--- config.mk ---
export PLATFORM = asap7
export DESIGN_NAME = spi_slave_flat
export DESIGN_NICKNAME = d
export VERILOG_FILES = /design/src/rtl/spi_pkg.sv /design/src/rtl/spi_slave_if.sv /design/src/rtl/spi_slave_sync_edge.sv /design/src/rtl/spi_slave.sv /design/src/flat_wrapper.sv
export SDC_FILE = /design/constraint.sdc
export NUM_CORES = 1
export LEC_CHECK = 0
export ABC_CLOCK_PERIOD_IN_PS = 195
export BUFFER_PORTS_ARGS = -buffer_cell BUFx2_ASAP7_75t_R
export CORE_MARGIN = 1
export CORE_UTILIZATION = 38
export CORNER = BC
export DETAILED_ROUTE_END_ITERATION = 10
export PLACE_DENSITY = 0.56
export SYNTH_ARGS = -nofsm -noshare
export SYNTH_HDL_FRONTEND = slang
export SYNTH_SLANG_ARGS = --single-unit
--- constraint.sdc ---
# times in ps, capacitances in fF
create_clock -name clk -period 195 [get_ports clk]
set_input_delay 9.75 -clock clk [delete_from_list [all_inputs] [get_ports clk]]
set_output_delay 9.75 -clock clk [all_outputs]
set_load 3 [all_outputs]
--- src/rtl/spi_pkg.sv ---
// Shared definitions for the SPI target: mode decoding and FSM state encoding.
package spi_pkg;

  typedef enum logic [1:0] {
    ST_IDLE  = 2'd0,
    ST_LOAD  = 2'd1,
    ST_SHIFT = 2'd2
  } state_e;

  function automatic logic cpol(input int mode);
    return 1'((mode / 2) % 2);
  endfunction

  function automatic logic cpha(input int mode);
    return 1'(mode % 2);
  endfunction

  // Modes 0 and 3 sample on the rising SCK edge, modes 1 and 2 on the falling one.
  function automatic logic sample_on_rise(input int mode);
    return cpol(mode) == cpha(mode);
  endfunction

endpackage

--- src/rtl/spi_slave_if.sv ---
// Pin-side and client-side signals of the SPI target, grouped for port connection.
interface spi_slave_if #(
  parameter int SPI_WIDTH = 8
);
  logic                 sck;
  logic                 cs_n;
  logic                 mosi;
  logic                 miso;
  logic                 miso_oe;
  logic [SPI_WIDTH-1:0] tx_data;
  logic                 tx_load;
  logic                 tx_ready;
  logic [SPI_WIDTH-1:0] rx_data;
  logic                 rx_valid;
  logic                 busy;
  logic                 frame_err;
  logic                 tx_underrun;

  modport slave (
    input  sck, cs_n, mosi, tx_data, tx_load,
    output miso, miso_oe, tx_ready, rx_data, rx_valid, busy, frame_err, tx_underrun
  );

  modport master (
    output sck, cs_n, mosi, tx_data, tx_load,
    input  miso, miso_oe, tx_ready, rx_data, rx_valid, busy, frame_err, tx_underrun
  );
endinterface

--- src/rtl/spi_slave_sync_edge.sv ---
// Two-flop synchroniser for an asynchronous pin, with one-clock rise/fall pulses.
module sync_edge #(
  parameter logic RST_VAL = 1'b0
) (
  input  logic clk,
  input  logic rst,
  input  logic din,
  output logic dout,
  output logic rise,
  output logic fall
);
  logic sync_p0, sync_p1, sync_p2;

  always_ff @(posedge clk) begin
    if (rst) begin
      sync_p0 <= RST_VAL;
      sync_p1 <= RST_VAL;
      sync_p2 <= RST_VAL;
    end else begin
      sync_p0 <= din;
      sync_p1 <= sync_p0;
      sync_p2 <= sync_p1;
    end
  end

  assign dout = sync_p1;
  assign rise = sync_p1 & ~sync_p2;
  assign fall = ~sync_p1 & sync_p2;
endmodule

--- src/rtl/spi_slave.sv ---
// SPI target: oversampled SCK/CS_N/MOSI, SPI_WIDTH-bit words in, pre-loaded
// response words out on MISO, all four modes, MSB- or LSB-first.
module spi_slave
  import spi_pkg::*;
#(
  parameter int SPI_MODE  = 3,
  parameter int SPI_WIDTH = 8,
  parameter int SPI_MSB   = 0
) (
  input logic        clk,
  input logic        rst,
  spi_slave_if.slave bus
);
  localparam logic CPOL_L   = cpol(SPI_MODE);
  localparam logic CPHA_L   = cpha(SPI_MODE);
  localparam logic SMP_RISE = sample_on_rise(SPI_MODE);
  localparam int   CW       = $clog2(SPI_WIDTH);

  typedef logic [SPI_WIDTH-1:0] word_t;

  function automatic logic head_bit(input word_t w);
    return (SPI_MSB != 0) ? w[SPI_WIDTH-1] : w[0];
  endfunction

  function automatic word_t advance(input word_t w);
    return (SPI_MSB != 0) ? {w[SPI_WIDTH-2:0], 1'b0} : {1'b0, w[SPI_WIDTH-1:1]};
  endfunction

  logic sck_s, sck_rise, sck_fall, cs_s, cs_rise, cs_fall;
  logic mosi_p0, mosi_p1, settle_p0, settle_p1, armed_q;

  sync_edge #(.RST_VAL(CPOL_L)) u_sck (
    .clk(clk), .rst(rst), .din(bus.sck), .dout(sck_s), .rise(sck_rise), .fall(sck_fall)
  );
  sync_edge #(.RST_VAL(1'b1)) u_cs (
    .clk(clk), .rst(rst), .din(bus.cs_n), .dout(cs_s), .rise(cs_rise), .fall(cs_fall)
  );

  // Stage p0/p1: mosi synchroniser; armed_q waits until the cs_n synchroniser
  // reflects a real high level, so a frame cut by reset is not re-entered.
  always_ff @(posedge clk) begin
    if (rst) begin
      mosi_p0   <= 1'b0;
      mosi_p1   <= 1'b0;
      settle_p0 <= 1'b0;
      settle_p1 <= 1'b0;
      armed_q   <= 1'b0;
    end else begin
      mosi_p0   <= bus.mosi;
      mosi_p1   <= mosi_p0;
      settle_p0 <= 1'b1;
      settle_p1 <= settle_p0;
      armed_q   <= armed_q | (settle_p1 & cs_s);
    end
  end

  state_e        state_q, state_d;
  logic [CW-1:0] cnt_q;
  word_t         rx_shift_q, rx_data_q, rx_next;
  word_t         tx_buf_q, tx_shift_q, tx_word;
  logic          rx_valid_q, frame_err_q, tx_ready_q, tx_underrun_q, miso_q;
  logic          sck_edge, sample_ev, shift_ev, word_done, word_start, busy_w;

  always_ff @(posedge clk) begin
    if (rst) state_q <= ST_IDLE;
    else     state_q <= state_d;
  end

  always_comb begin
    state_d = state_q;
    case (state_q)
      ST_IDLE:  if (cs_fall && armed_q) state_d = ST_LOAD;
      ST_LOAD:  state_d = ST_SHIFT;
      ST_SHIFT: state_d = ST_SHIFT;
      default:  state_d = ST_IDLE;
    endcase
    if (cs_rise) state_d = ST_IDLE;
  end

  // CPHA=0 pre-drives the first bit at word start, so the shift edge seen
  // while the counter is still 0 is skipped.
  assign sck_edge   = sck_rise | sck_fall;
  assign sample_ev  = (state_q == ST_SHIFT) && sck_edge && (sck_s == SMP_RISE);
  assign shift_ev   = (state_q == ST_SHIFT) && sck_edge && (sck_s != SMP_RISE)
                      && (CPHA_L || (cnt_q != '0));
  assign word_done  = sample_ev && (cnt_q == CW'(SPI_WIDTH - 1));
  assign word_start = !cs_rise && ((state_q == ST_LOAD) || ((state_q == ST_SHIFT) && rx_valid_q));
  assign rx_next    = (SPI_MSB != 0) ? {rx_shift_q[SPI_WIDTH-2:0], mosi_p1}
                                     : {mosi_p1, rx_shift_q[SPI_WIDTH-1:1]};
  assign tx_word    = tx_ready_q ? '0 : tx_buf_q;

  // Receive path: a word completing on the cs_n rise cycle is still delivered.
  always_ff @(posedge clk) begin
    if (rst) begin
      cnt_q       <= '0;
      rx_shift_q  <= '0;
      rx_data_q   <= '0;
      rx_valid_q  <= 1'b0;
      frame_err_q <= 1'b0;
    end else begin
      rx_valid_q  <= word_done;
      frame_err_q <= cs_rise && (cnt_q != '0) && !word_done;
      if (word_done) rx_data_q <= rx_next;
      if (cs_rise || word_done) begin
        cnt_q      <= '0;
        rx_shift_q <= '0;
      end else if (sample_ev) begin
        cnt_q      <= cnt_q + CW'(1);
        rx_shift_q <= rx_next;
      end
    end
  end

  // Transmit path: holding register, shift register and miso flop.
  always_ff @(posedge clk) begin
    if (rst) begin
      tx_buf_q      <= '0;
      tx_ready_q    <= 1'b1;
      tx_shift_q    <= '0;
      miso_q        <= 1'b0;
      tx_underrun_q <= 1'b0;
    end else begin
      tx_underrun_q <= word_start && tx_ready_q;
      if (word_start && !tx_ready_q) begin
        tx_ready_q <= 1'b1;
      end else if (bus.tx_load && tx_ready_q) begin
        tx_buf_q   <= bus.tx_data;
        tx_ready_q <= 1'b0;
      end
      if (cs_rise) begin
        tx_shift_q <= '0;
        miso_q     <= 1'b0;
      end else if (word_start) begin
        if (CPHA_L) begin
          tx_shift_q <= tx_word;
        end else begin
          miso_q     <= head_bit(tx_word);
          tx_shift_q <= advance(tx_word);
        end
      end else if (shift_ev) begin
        miso_q     <= head_bit(tx_shift_q);
        tx_shift_q <= advance(tx_shift_q);
      end
    end
  end

  assign busy_w          = armed_q & ~cs_s;
  assign bus.busy        = busy_w;
  assign bus.miso_oe     = busy_w;
  assign bus.miso        = busy_w & miso_q;
  assign bus.tx_ready    = tx_ready_q;
  assign bus.rx_data     = rx_data_q;
  assign bus.rx_valid    = rx_valid_q;
  assign bus.frame_err   = frame_err_q;
  assign bus.tx_underrun = tx_underrun_q;
endmodule

--- src/flat_wrapper.sv ---
// flat-port wrapper written by rule: the top's interface ports become plain ports
module spi_slave_flat import spi_pkg::*;
#(
  parameter int SPI_MODE  = 3,
  parameter int SPI_WIDTH = 8,
  parameter int SPI_MSB   = 0
)
  (clk, rst, bus_sck, bus_cs_n, bus_mosi, bus_tx_data, bus_tx_load, bus_miso, bus_miso_oe, bus_tx_ready, bus_rx_data, bus_rx_valid, bus_busy, bus_frame_err, bus_tx_underrun);
  spi_slave_if #(.SPI_WIDTH(SPI_WIDTH)) bus_i ();
  input logic clk;
  input logic rst;
  input wire logic [$bits(bus_i.sck)-1:0] bus_sck;
  input wire logic [$bits(bus_i.cs_n)-1:0] bus_cs_n;
  input wire logic [$bits(bus_i.mosi)-1:0] bus_mosi;
  input wire logic [$bits(bus_i.tx_data)-1:0] bus_tx_data;
  input wire logic [$bits(bus_i.tx_load)-1:0] bus_tx_load;
  output wire logic [$bits(bus_i.miso)-1:0] bus_miso;
  output wire logic [$bits(bus_i.miso_oe)-1:0] bus_miso_oe;
  output wire logic [$bits(bus_i.tx_ready)-1:0] bus_tx_ready;
  output wire logic [$bits(bus_i.rx_data)-1:0] bus_rx_data;
  output wire logic [$bits(bus_i.rx_valid)-1:0] bus_rx_valid;
  output wire logic [$bits(bus_i.busy)-1:0] bus_busy;
  output wire logic [$bits(bus_i.frame_err)-1:0] bus_frame_err;
  output wire logic [$bits(bus_i.tx_underrun)-1:0] bus_tx_underrun;
  assign bus_i.sck = bus_sck;
  assign bus_i.cs_n = bus_cs_n;
  assign bus_i.mosi = bus_mosi;
  assign bus_i.tx_data = bus_tx_data;
  assign bus_i.tx_load = bus_tx_load;
  assign bus_miso = bus_i.miso;
  assign bus_miso_oe = bus_i.miso_oe;
  assign bus_tx_ready = bus_i.tx_ready;
  assign bus_rx_data = bus_i.rx_data;
  assign bus_rx_valid = bus_i.rx_valid;
  assign bus_busy = bus_i.busy;
  assign bus_frame_err = bus_i.frame_err;
  assign bus_tx_underrun = bus_i.tx_underrun;
  spi_slave #(.SPI_MODE(SPI_MODE), .SPI_WIDTH(SPI_WIDTH), .SPI_MSB(SPI_MSB)) u_core (.clk(clk), .rst(rst), .bus(bus_i));
endmodule
# After elaboration in Yosys (flattened, before gate mapping)
# Cells that the tools add are included.
# W data, S select, Z words.
# op_classes
bitwise_logic,15
n_mux,6
order_cmp,0
reduce_logical,26
eq_ne,4
div,0
n_addsub,1
shift,0
n_mul,0
# op_table
op,n
$mux W8,3
$logic_and A1 B1 Y1,12
$reduce_or A2 Y1,4
$and A1 B1 Y1,7
$not A1 Y1,6
$pmux W2 S2,1
$reduce_and A2 Y1,2
$add A3 B1 Y3 const B,1
$eq A3 B3 Y1 const B,1
$logic_not A1 Y1,3
$reduce_bool A3 Y1,1
$eq A2 B1 Y1 const B,1
$eq A2 B2 Y1 const B,1
$logic_not A2 Y1,1
$logic_or A1 B1 Y1,2
$mux W2,1
$ne A2 B1 Y1 const B,1
$or A1 B1 Y1,2
$reduce_bool A2 Y1,1
$mux W1,1
# word_totals
n_memories,0
romBits,0
register_bits,53
output_inout_bits,15
input_bits,14
wordCells,74
ramBits,0
latch_bits,0

# Depth between registers and ports, before layout
# Gate-level depths: netlist of the first run.
# logic_depth
ltp_word,8
mapped_depth,6
mapped_depth_nobuf,4

# By module
# A second synthesis of the first run with hierarchy kept.
# unflattened
hier_cells,234
hier_area_um2,31.289
# by_module_without_submodules
module,n_inst,seq_area_each_um2,cells_per_inst,area_each_um2
spi_slave,1,13.414,214,28.285
sync_edge,2,0.875,10,1.502

# Least setup slack after synthesis of the first run
# No wires, ideal clock.
# synth_path
path_type,register to register
startpoint,register u_core.state_q[1]
endpoint,register u_core.tx_shift_q[3]
path_buffers,1
arrival_time_ps,151.8
period_less_slack_ps,167.1
required_time_ps,179.6
setup_time_ps,15.4
path_stages_with_launch,6
path_slack_ps,27.9
path_cell_list,DFFHQNx1 -> XNOR2x1 -> AOI221x1 -> BUFx3 -> OR3x1 -> AND4x2
# synth_via
elab_chain_len,5
elab_cells_between_ends,9
cone_classes,2 x eq/ne; 1 x mux; 6 x reduce/logical
# synth_lines
item,line,source
"start, declared",spi_slave.sv:57,"state_e state_q, state_d;"
"start signal, assigned",spi_slave.sv:66,else state_q <= state_d;
$eq A2 B2 Y1,"spi_slave.sv:84, spi_slave.sv:87",
$logic_and A1 B1 Y1,spi_slave.sv:87,assign word_start = !cs_rise && ((state_q == ST_LOAD) || ((state_q == ST_SHIFT) && rx_valid_q));
$logic_or A1 B1 Y1,spi_slave.sv:87,
$logic_and A1 B1 Y1,spi_slave.sv:87,
$mux W8 or $reduce_bool A2 Y1 (tied branches),--,
"end signal, assigned",spi_slave.sv:135,tx_shift_q <= tx_word;
"end signal, assigned",spi_slave.sv:138,tx_shift_q <= advance(tx_word);
"end signal, assigned",spi_slave.sv:142,tx_shift_q <= advance(tx_shift_q);
"end, declared",spi_slave.sv:60,"word_t tx_buf_q, tx_shift_q, tx_word;"
# Parallel ways exist; a longest one is shown, timed or not.
# A chain may end at the register's enable or synchronous reset.

# Worst setup path after layout of the first run
# layout_path
startpoint,register u_core.state_q[1]
endpoint,register u_core.rx_data_q[0] (netlist: u_core.bus.rx_data[0])
# layout_via
elab_chain_len,4
# layout_lines
item,line,source
$eq A2 B2 Y1,spi_slave.sv:83,assign sample_ev = (state_q == ST_SHIFT) && sck_edge && (sck_s == SMP_RISE);
$logic_and A1 B1 Y1 (2 in a row),spi_slave.sv:83,
$logic_and A1 B1 Y1,spi_slave.sv:86,assign word_done = sample_ev && (cnt_q == CW'(SPI_WIDTH - 1));
"end signal, assigned",spi_slave.sv:103,if (word_done) rx_data_q <= rx_next;
"end, declared",spi_slave.sv:59,"word_t rx_shift_q, rx_data_q, rx_next;"
# No other way between the ends.

==> results of run 1 <==
[layout make-up]
class	instances	area, sq um
fillers	400	39.7
clock buffers	8	0.991
repair buffers	62	4.64
flip-flops and latches	52	15.2
well taps	64	1.87
inverters	39	1.74
multi-input cells	114	12.0
[sequential cells by signal (all words and copies together), names as in the netlist, 2 cells and up]
signal / count
u_core.bus.rx_data: 8
u_core.cnt_q: 3
u_core.state_q: 2
u_core.rx_shift_q: 7
u_core.tx_buf_q: 8
u_core.tx_shift_q: 8
[Yosys cell counts]
| library cell | count |
|---|---|
| AND3x1 | 3 |
| BUFx4f | 1 |
| OAI22x1 | 8 |
| NOR2x1 | 6 |
| BUFx6f | 2 |
| AND4x1 | 1 |
| BUFx3 | 3 |
| AOI21x1 | 2 |
| AO21x1 | 5 |
| XOR2x2 | 1 |
| OAI21x1 | 7 |
| OA211x2 | 15 |
| NAND2x2 | 1 |
| BUFx2 | 5 |
| AND4x2 | 7 |
| XNOR2x1 | 1 |
| OA21x2 | 2 |
| AND2x2 | 3 |
| AO221x1 | 1 |
| NAND2x1 | 20 |
| AOI221x1 | 1 |
| AND3x2 | 1 |
| AND5x1 | 2 |
| DFFHQNx1 | 52 |
| OR2x2 | 4 |
| OR4x1 | 2 |
| INVx1 | 38 |
| NOR3x1 | 1 |
| INVx3 | 1 |
| OR3x1 | 20 |
[logic make-up (layout without fill, tap and decap cells)]
family / after synthesis / in the layout / share of synthesized area [%]
compound gates: 41 / 41 / 16.6
flops: 52 / 52 / 50.7
buf+inv: 50 / 109 / 9.27
simple gates: 71 / 71 / 22.3
xor+xnor: 2 / 2 / 1.12
[metal layers]
layer,global-route usage [%],up-vias,wire [um]
M7,0,-,0
M6,0,0,0
M5,2.15,0,19
M4,2.07,19,30
M3,9.41,60,210
M2,11.2,1033,199
M1,-,831,-
[how the worst max path moves through the flow]
stage / slack, ps / startpoint / endpoint
finish: 17 / u_core.state_q[1] / u_core.bus.rx_data[0]
global route: 9 / u_core.state_q[1] / u_core.bus.rx_data[1]
CTS: 18 / u_core.state_q[1] / u_core.bus.rx_data[0]
detailed placement: 23 / u_core.state_q[0] / u_core.rx_shift_q[7]
global placement: 23 / u_core.state_q[0] / u_core.rx_shift_q[6]
floorplan: 28 / u_core.state_q[1] / u_core.tx_shift_q[3]
[power groups by stage]
stage                     logic (mW)  clock network, mW  registers, mW
after floorplan               0.0447                  0          0.436
final                         0.0670              0.252          0.421
after global placement        0.0537                  0          0.437
after detailed placement      0.0540                  0          0.436
after CTS                     0.0673              0.258          0.421
after global routing          0.0705              0.268          0.422
[worst max-delay path, delay by kind of cell, from the launching register on]
family / cells / cell delay, ps
AOI/OAI and AO/OA: 1 / 17
buffers and inverters: 1 / 20
DFF: 1 / 54
and+or+nand+nor: 2 / 69
[timing repair]
action / in CTS / in global routing
hold endpoints to repair: 16 / 0
hold buffers: 30 / 0
setup buffers: 0 / 0
==> Flow_metrics.wiki, run 1 <==
{| class="wikitable"
! Metric !! Value
|-
| Overall routing resource usage || 5.06%
|-
| Synthesis-to-layout area growth || 21.6%
|-
| Number of max-slew violations in the final report || 0
|-
| Placed insts || 301
|-
| Vias in the first global route || 1862
|-
| Clock network power share || 34.0%
|-
| Share of power burned in registers || 56.9%
|-
| Post-route minimum period || 178 ps
|-
| H-tree levels || 2
|-
| Synth top area share || 50.7%
|-
| Clock latency on the worst-skew pair || 43 ps
|-
| Peak clock frequency supported by timing || 5610 MHz
|-
| Max stage delay cell, worst path || DFFHQNx1
|-
| Area enclosed by the die boundary || 118 sq um
|-
| First-pass detailed-route iteration total || 2
|-
| Setup Crit Path Kind || reg -> reg
|-
| Most common cell after layout, fill and taps aside || BUFx2
|-
| Total via count after detailed routing || just under 2000
|-
| Post-detail-place hpwl || roughly 310 um
|-
| Largest fanout on the critical path || 9
|-
| Average cell area after synthesis || 0.138 sq um
|-
| Number of buffers inserted during clock tree synthesis || 5
|-
| Maximum clock path buffer count || 2
|-
| Final setup vio count || 0
|-
| Switching power as a share of total power || 23.0%
|-
| Non-filler instance count after layout || 339
|-
| Total DRC errors in the routed layout || 0
|-
| Run status || completed
|-
| Die height || 10.9 um
|-
| Total negative setup slack || 0 ps
|-
| Flop-to-flop setup slack || 17 ps
|-
| Pint || 0.570 mW
|-
| Number of storage elements in the synthesis netlist || 52
|-
| Routed via count divided by cell count || 5.73
|-
| Commonest non-fill, non-tap cells in the layout || 64 x BUFx2, 52 x DFFHQNx1, 38 x INVx1, 20 x OR3x1, 20 x NAND2x1
|-
| Final routed wire length divided by cell count || 1.35 um
|-
| Slew Limit Headroom || 76.3%
|-
| Crit path launch type || flip-flop
|-
| Type of the most critical hold path || in -> reg
|-
| R2R cell count || 4
|-
| Critical path data required time || 225 ps
|-
| Delay of the slowest cell on the worst path || 54 ps
|-
| Maximum number of pins on one net before global-route repair || 23
|-
| Finished Cell Area || 36.3 sq um
|-
| Clock-pin slew on the worst setup and hold paths || between 30 and 40 ps
|-
| Clock root buffer || BUFx2
|-
| Pleak || roughly 22 nW
|-
| First-pass GRT wire length || 792 um
|-
| Final antenna diode count || 0
|-
| Core outline area || 76.0 sq um
|-
| Startpoint of the worst-slack reg-to-reg timing path || u_core.state_q[1]
|-
| Post-cts sizing count || 0
|-
| Switching Power || 0.170 mW
|-
| Cell types with the largest area share after synthesis || DFFHQNx1 51%, NAND2x1 5.9%, OR3x1 5.9%, OA211x2 5.9%, INVx1 5.6%
|-
| Clock tree from TritonCTS || done
|-
| Endpoint of the worst hold path || u_core.tx_buf_q[2]
|-
| Number of instances in the synthesized netlist || about 220
|-
| TritonCTS Sinks || 52
|-
| Worst slew pin tran || 75.9 ps
|-
| Chip Width || 10.9 um
|-
| Nets || around 290
|-
| Cell Area, Synth || 29.9 sq um
|-
| Period Utilization, post-route || 91.4%
|-
| Min-delay src || bus_tx_data[2]
|-
| Post-Route Hold Slack || 7.21 ps
|-
| GP Congestion || 0.494
|-
| IR drop worst, VDD || 5.40 mV
|-
| Number of buffers added on ports || 28
|-
| Post-place setup slack || 23.5 ps
|-
| Synthesized netlist net count || between 200 and 250
|-
| Residual overflow from global routing || 0
|-
| Share of cells above drive strength 1 || 38.2%
|-
| Library cell with the largest summed area after synthesis || DFFHQNx1
|-
| Total Power || 0.740 mW
|-
| Power per cell area || 20400 mW/mm^2
|-
| Ordered cell list for the critical path || INVx1, AND5x1, NAND2x1, OAI22x1
|-
| Gate power share || 9.0%
|-
| Clock Skews || 4.72 ps
|-
| Effective utilization at floorplan || 39.3%
|-
| Post-detailed-route count of antenna-violating nets || 0
|-
| Endpoint of the worst register-to-register path || u_core.bus.rx_data[0]
|-
| Unrepaired setup endpoints after global routing || no
|-
| Final Hold Fails || 0
|-
| Fin util || ~48%
|-
| Total Wirelength || 458 um
|-
| Hold Path Cell Cnt || 4
|-
| Critical path endpoint category || flip-flop
|-
| WP data arrival || 208 ps
|-
| # Max-Cap Violations || 0
|-
| Part of the Yosys area used for sequential elements || 50.7%
|-
| Worst-case setup margin in the final layout || between 15 and 20 ps
|-
| Number of DRC violations after detailed-routing iteration 0 || 80
|-
| Site Rows || 32
|-
| Count of different cell masters after synthesis || 30
|-
| Dpl cell area || 33.2 sq um
|-
| Synthesis warning total || 1
|-
| Top-level port count || 29
|}
No activity file was read; power rests on OpenSTA's default activity.
==> run 2: changes to the inputs <==
--- a/config.mk
+++ b/config.mk
@@ -12,6 +12,7 @@
 export CORNER = BC
 export DETAILED_ROUTE_END_ITERATION = 10
 export PLACE_DENSITY = 0.56
+export SETUP_SLACK_MARGIN = 20.0
 export SYNTH_ARGS = -nofsm -noshare
 export SYNTH_HDL_FRONTEND = slang
 export SYNTH_SLANG_ARGS = --single-unit
==> run 2 against run 1 <==
  * First-iteration DRC count decreased by 5.0%
  * Count of clock-buffer cells in the layout unchanged
  * Worst hold slack is essentially flat
  * Sequential power about the same
==> Flow_metrics.wiki, run 2 (synthesized netlist as in run 1, its figures left out) <==
{| class="wikitable"
! Metric !! Value
|-
| Run status || completed
|-
| Top-level port count || 29 (unchanged)
|-
| Total DRC errors in the routed layout || 0 (unchanged)
|-
| Final antenna diode count || 0 (unchanged)
|-
| Total Power || 0.742 mW (+0.18%)
|-
| Post-place setup slack || 23.5 ps (unchanged)
|-
| Total via count after detailed routing || 1955 (+0.62%)
|-
| Post-detail-place hpwl || 311 um (unchanged)
|-
| First-pass GRT wire length || 794 um (+0.25%)
|-
| Worst-case setup margin in the final layout || 22.1 ps (+5.29 ps)
|-
| Period Utilization, post-route || 88.7% (-2.7 points)
|-
| Finished Cell Area || 36.7 sq um (+0.84%)
|-
| GP Congestion || 0.494 (unchanged)
|-
| Post-Route Hold Slack || 7.24 ps (+0.0336 ps)
|-
| Site Rows || 32 (unchanged)
|-
| Vias in the first global route || 1868 (+0.32%)
|-
| Clock latency on the worst-skew pair || 44 ps (about the same)
|-
| Number of DRC violations after detailed-routing iteration 0 || 76 (-5.0%)
|-
| Worst slew pin tran || 53.0 ps (-22.9 ps)
|-
| Nets || 288 (unchanged)
|-
| Synthesis-to-layout area growth || 22.6%
|-
| Routed via count divided by cell count || 5.77 (+0.62%)
|-
| Commonest non-fill, non-tap cells in the layout || 64 x BUFx2, 50 x DFFHQNx1, 38 x INVx1, 20 x OR3x1, 19 x NAND2x1
|-
| Slew Limit Headroom || 83.4% (+7.1 points)
|-
| Unrepaired setup endpoints after global routing || yes
|-
| WP data arrival || 206 ps (-2 ps)
|-
| Final Hold Fails || 0 (unchanged)
|-
| Area enclosed by the die boundary || 118 sq um (unchanged)
|-
| Share of cells above drive strength 1 || 40.0% (+1.8 points)
|-
| Chip Width || 10.9 um (unchanged)
|-
| H-tree levels || 2 (unchanged)
|-
| Peak clock frequency supported by timing || 5780 MHz (+3.1%)
|-
| Critical path data required time || 228 ps (+3 ps)
|-
| Pleak || 22.3 nW (+1.3%)
|-
| TritonCTS Sinks || 52 (unchanged)
|-
| Post-detailed-route count of antenna-violating nets || 0 (unchanged)
|-
| Setup Crit Path Kind || reg -> reg
|-
| Final routed wire length divided by cell count || 1.37 um (+1.7%)
|-
| Most common cell after layout, fill and taps aside || BUFx2
|-
| Core outline area || 76.0 sq um (unchanged)
|-
| Critical path endpoint category || flip-flop
|-
| Post-CTS repair timing setup buffer count || 0 (unchanged)
|-
| Maximum clock path buffer count || 2 (unchanged)
|-
| Clock-pin slew on the worst setup and hold paths || 35 ps (about the same)
|-
| IR drop worst, VDD || 5.44 mV (+0.62%)
|-
| Residual overflow from global routing || 0 (unchanged)
|-
| Number of max-slew violations in the final report || 0 (unchanged)
|-
| Number of buffers inserted during clock tree synthesis || 5 (unchanged)
|-
| Maximum number of pins on one net before global-route repair || 23 (unchanged)
|-
| Clock root buffer || BUFx2
|-
| Total negative setup slack || 0 ps (unchanged)
|-
| Power per cell area || 20200 mW/mm^2 (-0.66%)
|-
| First-pass detailed-route iteration total || 2 (unchanged)
|-
| Clock Skews || 4.76 ps (+0.0395 ps)
|-
| Die height || 10.9 um (unchanged)
|-
| Effective utilization at floorplan || 39.3% (unchanged)
|-
| Number of buffers added on ports || 28 (unchanged)
|-
| Post-route minimum period || 173 ps (-5.29 ps)
|-
| Largest fanout on the critical path || 22 (+13)
|-
| Final setup vio count || 0 (unchanged)
|-
| Crit path launch type || flip-flop
|-
| # Max-Cap Violations || 0 (unchanged)
|-
| Dpl cell area || 33.2 sq um (unchanged)
|-
| Overall routing resource usage || 5.07% (+0.012 points)
|-
| Clock tree from TritonCTS || done
|-
| Total Wirelength || 466 um (+1.7%)
|-
| Type of the most critical hold path || in -> reg
|-
| Total of fill cells in the finished design || 401 (+0.25%)
|}
==> run 2: changes by cell type in the layout (fill, tap and decap cells not counted) <==
cell | previous run | this run
AND4x1 | 1 | 0
AND4x2 | 7 | 8
AND5x1 | 2 | 1
AND5x2 | 0 | 1
BUFx3 | 3 | 2
BUFx4f | 1 | 2
DFFHQNx1 | 52 | 50
DFFHQNx2 | 0 | 2
NAND2x1 | 20 | 19
NAND2x2 | 1 | 2
==> run 2: per-layer routing <==
metal	up-vias	wire length, um	global-route usage, %
M1	831	-	-
M2	1057	204	11.3
M3	48	216	9.41
M4	19	25	2.07
M5	0	18	2.15
M6	0	0	0
M7	-	0	0
==> run 2: power by group <==
| group | leakage (nW) | internal (mW) | switching, mW | total, mW |
|---|---|---|---|---|
| clock network | 0.805 | 0.122 | 0.131 | 0.253 |
| logic | 13.2 | 0.0350 | 0.0323 | 0.0674 |
| registers | 8.39 | 0.413 | 0.00857 | 0.421 |
==> run 2: layout make-up <==
class	count	area (sq um)	area share (%)
inverter	39	1.74	4.73
timing repair buffer	62	4.67	12.7
sequential	52	15.2	41.4
clock buffer	8	0.991	2.70
multi-input combinational	114	12.2	33.3
tap	64	1.87	5.09
==> run 2: final timing paths <==
kind                        startpoint                    to  slack (ps)  cells past startpoint
hold reg to reg   u_core.u_sck.sync_p0     u_core.u_sck.dout          32                      1
setup reg to reg     u_core.state_q[0]  u_core.tx_shift_q[5]          22                      5
hold / removal          bus_tx_data[2]    u_core.tx_buf_q[2]           7                      4
setup / recovery     u_core.state_q[0]  u_core.tx_shift_q[5]          22                      5
==> run 2: critical path: stages, from the launching register on <==
cell      delay, ps
DFFHQNx2         56
XNOR2x1          24
AOI221x1         16
BUFx6f           23
OR3x1            15
AND4x2           25
==> run 2: through the flow <==
stage                     std cells  util, %
after global placement          301     43.6
after CTS                       339     47.9
after floorplan                 216        -
after detailed placement        301     43.6
after global routing            339     48.2
final                           339     48.2
==> run 2: timing repair <==
action | 4_1_cts | 5_1_grt
hold buffers | 30 | 0
setup endpoints to repair | 3 | 22
resized for setup | 1 | 5
endpoints found under the hold margin | 16 | 0
pin swaps | 0 | 0
==> run 3: changes to the inputs <==
--- a/config.mk
+++ b/config.mk
@@ -7,11 +7,13 @@
 export LEC_CHECK = 0
 export ABC_CLOCK_PERIOD_IN_PS = 195
 export BUFFER_PORTS_ARGS = -buffer_cell BUFx2_ASAP7_75t_R
+export CELL_PAD_IN_SITES_DETAIL_PLACEMENT = 1
+export CELL_PAD_IN_SITES_GLOBAL_PLACEMENT = 1
 export CORE_MARGIN = 1
-export CORE_UTILIZATION = 38
+export CORE_UTILIZATION = 46
 export CORNER = BC
 export DETAILED_ROUTE_END_ITERATION = 10
-export PLACE_DENSITY = 0.56
+export PLACE_DENSITY = 0.78
 export SETUP_SLACK_MARGIN = 20.0
 export SYNTH_ARGS = -nofsm -noshare
 export SYNTH_HDL_FRONTEND = slang
==> run 3 against run 2 <==
  * Cell area rose by 0.40%
  * Sequential power barely moved
  * Count of clock-buffer cells in the layout fell by 1
  * First-iteration DRC count fell by 41%
  * Highest routed layer unchanged
  * Non-clock buffer count rose by 6
  * Sequential share of layout area fell by 0.12 points
  * Power fell by 6.8%
==> Flow_metrics.wiki, run 3 (synthesized netlist as in run 1, its figures left out) <==
{| class="wikitable"
! Metric !! Value
|-
| Crit path max-delay family || flip-flops
|-
| Total via count after detailed routing || 2061 (+5.4%)
|-
| Critical path data required time || 228 ps (about the same)
|-
| Type of the most critical hold path || in -> reg
|-
| Max stage delay cell, worst path || DFFHQNx2
|-
| Switching Power || 0.166 mW (-3.0%)
|-
| Post-place setup slack || 23.9 ps (+0.459 ps)
|-
| Number of DRC violations after detailed-routing iteration 0 || 45 (-41%)
|-
| Gate power share || 10.1% (+1.0 points)
|-
| Area enclosed by the die boundary || 101 sq um (-14%)
|-
| Post-route minimum period || 173 ps (+0.506 ps)
|-
| Routed via count divided by cell count || 6.10 (+5.7%)
|-
| Post-detail-place hpwl || 342 um (+10%)
|-
| First-pass detailed-route iteration total || 3 (+1)
|-
| Effective utilization at floorplan || 47.8% (+8.5 points)
|-
| Total of fill cells in the finished design || 473 (+18%)
|-
| Setup Crit Path Kind || reg -> reg
|-
| Clock network power share || 28.9% (-5.2 points)
|-
| Vias in the first global route || 1925 (+3.1%)
|-
| Post-detailed-route count of antenna-violating nets || 0 (unchanged)
|-
| H-tree levels || 2 (unchanged)
|-
| Final antenna diode count || 0 (unchanged)
|-
| Maximum clock path buffer count || 2 (unchanged)
|-
| Most common cell after layout, fill and taps aside || BUFx2
|-
| Number of max-slew violations in the final report || 0 (unchanged)
|-
| Clock-pin slew on the worst setup and hold paths || 34 ps (about the same)
|-
| Crit path launch type || flip-flop
|-
| TritonCTS Sinks || 52 (unchanged)
|-
| Chip Width || 10.1 um (-7.4%)
|-
| # Max-Cap Violations || 0 (unchanged)
|-
| Dpl cell area || 33.0 sq um (-0.53%)
|-
| Final routed wire length divided by cell count || 1.70 um (+24%)
|-
| Core outline area || 62.6 sq um (-18%)
|-
| Maximum number of pins on one net before global-route repair || 23 (unchanged)
|-
| First-pass GRT wire length || 908 um (+14%)
|-
| Clock Skews || 5.16 ps (+0.401 ps)
|-
| Residual overflow from global routing || 0 (unchanged)
|-
| Hold Path Cell Cnt || 4 (unchanged)
|-
| Critical path endpoint category || flip-flop
|-
| Fin util || 58.8% (+11 points)
|-
| Total DRC errors in the routed layout || 0 (unchanged)
|-
| GP Congestion || 0.513 (+3.8%)
|-
| Worst-case setup margin in the final layout || 21.6 ps (-0.506 ps)
|-
| R2R cell count || 5 (unchanged)
|-
| Overall routing resource usage || 7.03% (+2.0 points)
|-
| Power per cell area || 18800 mW/mm^2 (-7.2%)
|-
| Number of cells on the critical path || 5 (unchanged)
|-
| Nets || 294 (+2.1%)
|-
| Period Utilization, post-route || 88.9% (+0.26 points)
|-
| Clock tree from TritonCTS || done
|-
| Switching power as a share of total power || 24.1% (+0.95 points)
|-
| Final Hold Fails || 0 (unchanged)
|-
| Total negative setup slack || 0 ps (unchanged)
|-
| Slew Limit Headroom || 83.2% (-0.27 points)
|-
| WP data arrival || 206 ps (about the same)
|-
| Synthesis-to-layout area growth || 23.1%
|-
| Site Rows || 29 (-9.4%)
|-
| Run status || completed
|-
| Pint || 0.525 mW (-8.0%)
|-
| Ordered cell list for the critical path || BUFx3, OR4x1, BUFx4f, NAND2x1, OA211x2
|-
| Top-level port count || 29 (unchanged)
|-
| Clock latency on the worst-skew pair || 42 ps (about the same)
|-
| Total Power || 0.691 mW (-6.8%)
|-
| Share of cells above drive strength 1 || 41.4% (+1.4 points)
|-
| Peak clock frequency supported by timing || 5770 MHz (-0.29%)
|-
| Sum of buffers and inverters on the critical path || 2 (+1)
|-
| Commonest non-fill, non-tap cells in the layout || 63 x BUFx2, 49 x DFFHQNx1, 37 x INVx1, 20 x OR3x1, 19 x NAND2x1
|-
| Unrepaired setup endpoints after global routing || yes
|-
| Largest fanout on the critical path || 14 (-36%)
|-
| Finished Cell Area || 36.8 sq um (+0.40%)
|-
| Delay of the slowest cell on the worst path || 55 ps (about the same)
|-
| Pleak || 23.2 nW (+3.7%)
|-
| Total Wirelength || 574 um (+23%)
|-
| Die height || 10.1 um (-7.4%)
|-
| IR drop worst, VDD || 4.43 mV (-19%)
|-
| Share of power burned in registers || 61.1% (+4.3 points)
|-
| Number of buffers inserted during clock tree synthesis || 5 (unchanged)
|-
| Final setup vio count || 0 (unchanged)
|-
| Clock root buffer || BUFx2
|-
| Number of buffers added on ports || 28 (unchanged)
|-
| Worst slew pin tran || 53.9 ps (+0.877 ps)
|}
==> run 3: metrics by stage <==
stage                     instances  hold WS [ps]
after floorplan                 216          11.9
after global placement          295          23.6
after detailed placement        295          23.7
after CTS                       331          8.77
after global routing            338          6.36
final                           338          8.02
==> run 3: path summary, 6_finish.rpt <==
path                                           from                    to  slack (ps)
worst min-delay path                 bus_tx_data[2]    u_core.tx_buf_q[2]           8
worst max register to register    u_core.state_q[1]  u_core.rx_shift_q[7]          22
worst min register to register  u_core.u_cs.sync_p0      u_core.u_cs.dout          33
worst max-delay path              u_core.state_q[1]  u_core.rx_shift_q[7]          22
==> run 3: cell type report <==
class	count	area, sq um	area share, %
repair buffers	68	5.26	14.3
inverters	39	1.75	4.75
multi-input cells	114	12.2	33.2
flip-flops and latches	52	15.2	41.3
well taps	58	1.69	4.60
clock buffers	7	0.671	1.82
==> run 3: timing repair <==
item	CTS	global route
setup endpoints to repair	8	21
setup buffers	0	5
gates resized for setup	1	11
gates cloned	0	2
pin swaps	0	2
endpoints found under the hold margin	16	0
hold buffers	29	0
==> run 3: worst register-to-register path, stage by stage (launching register included) <==
cell and delay (ps):
DFFHQNx2 55, BUFx3 19, OR4x1 34, BUFx4f 26, NAND2x1 12, OA211x2 21
==> run 3: routing by layer <==
layer,GRT usage (%),up-vias,part of all wire [%],wire length (um)
M4,2.60,18,5.4,31
M1,-,842,-,-
M2,17.0,1135,45,258
M5,1.69,0,2.3,13
M3,13.1,66,47,271
M6,0,0,0,0
M7,0,-,0,0
==> run 3: power groups by stage <==
stage	Clock [mW]	Combinational, mW	Sequential, mW
2_1_floorplan	0	0.0447	0.436
3_3_place_gp	0	0.0537	0.437
3_5_place_dp	0	0.0540	0.437
4_1_cts	0.201	0.0668	0.422
5_1_grt	0.212	0.0725	0.423
6_report	0.200	0.0696	0.422
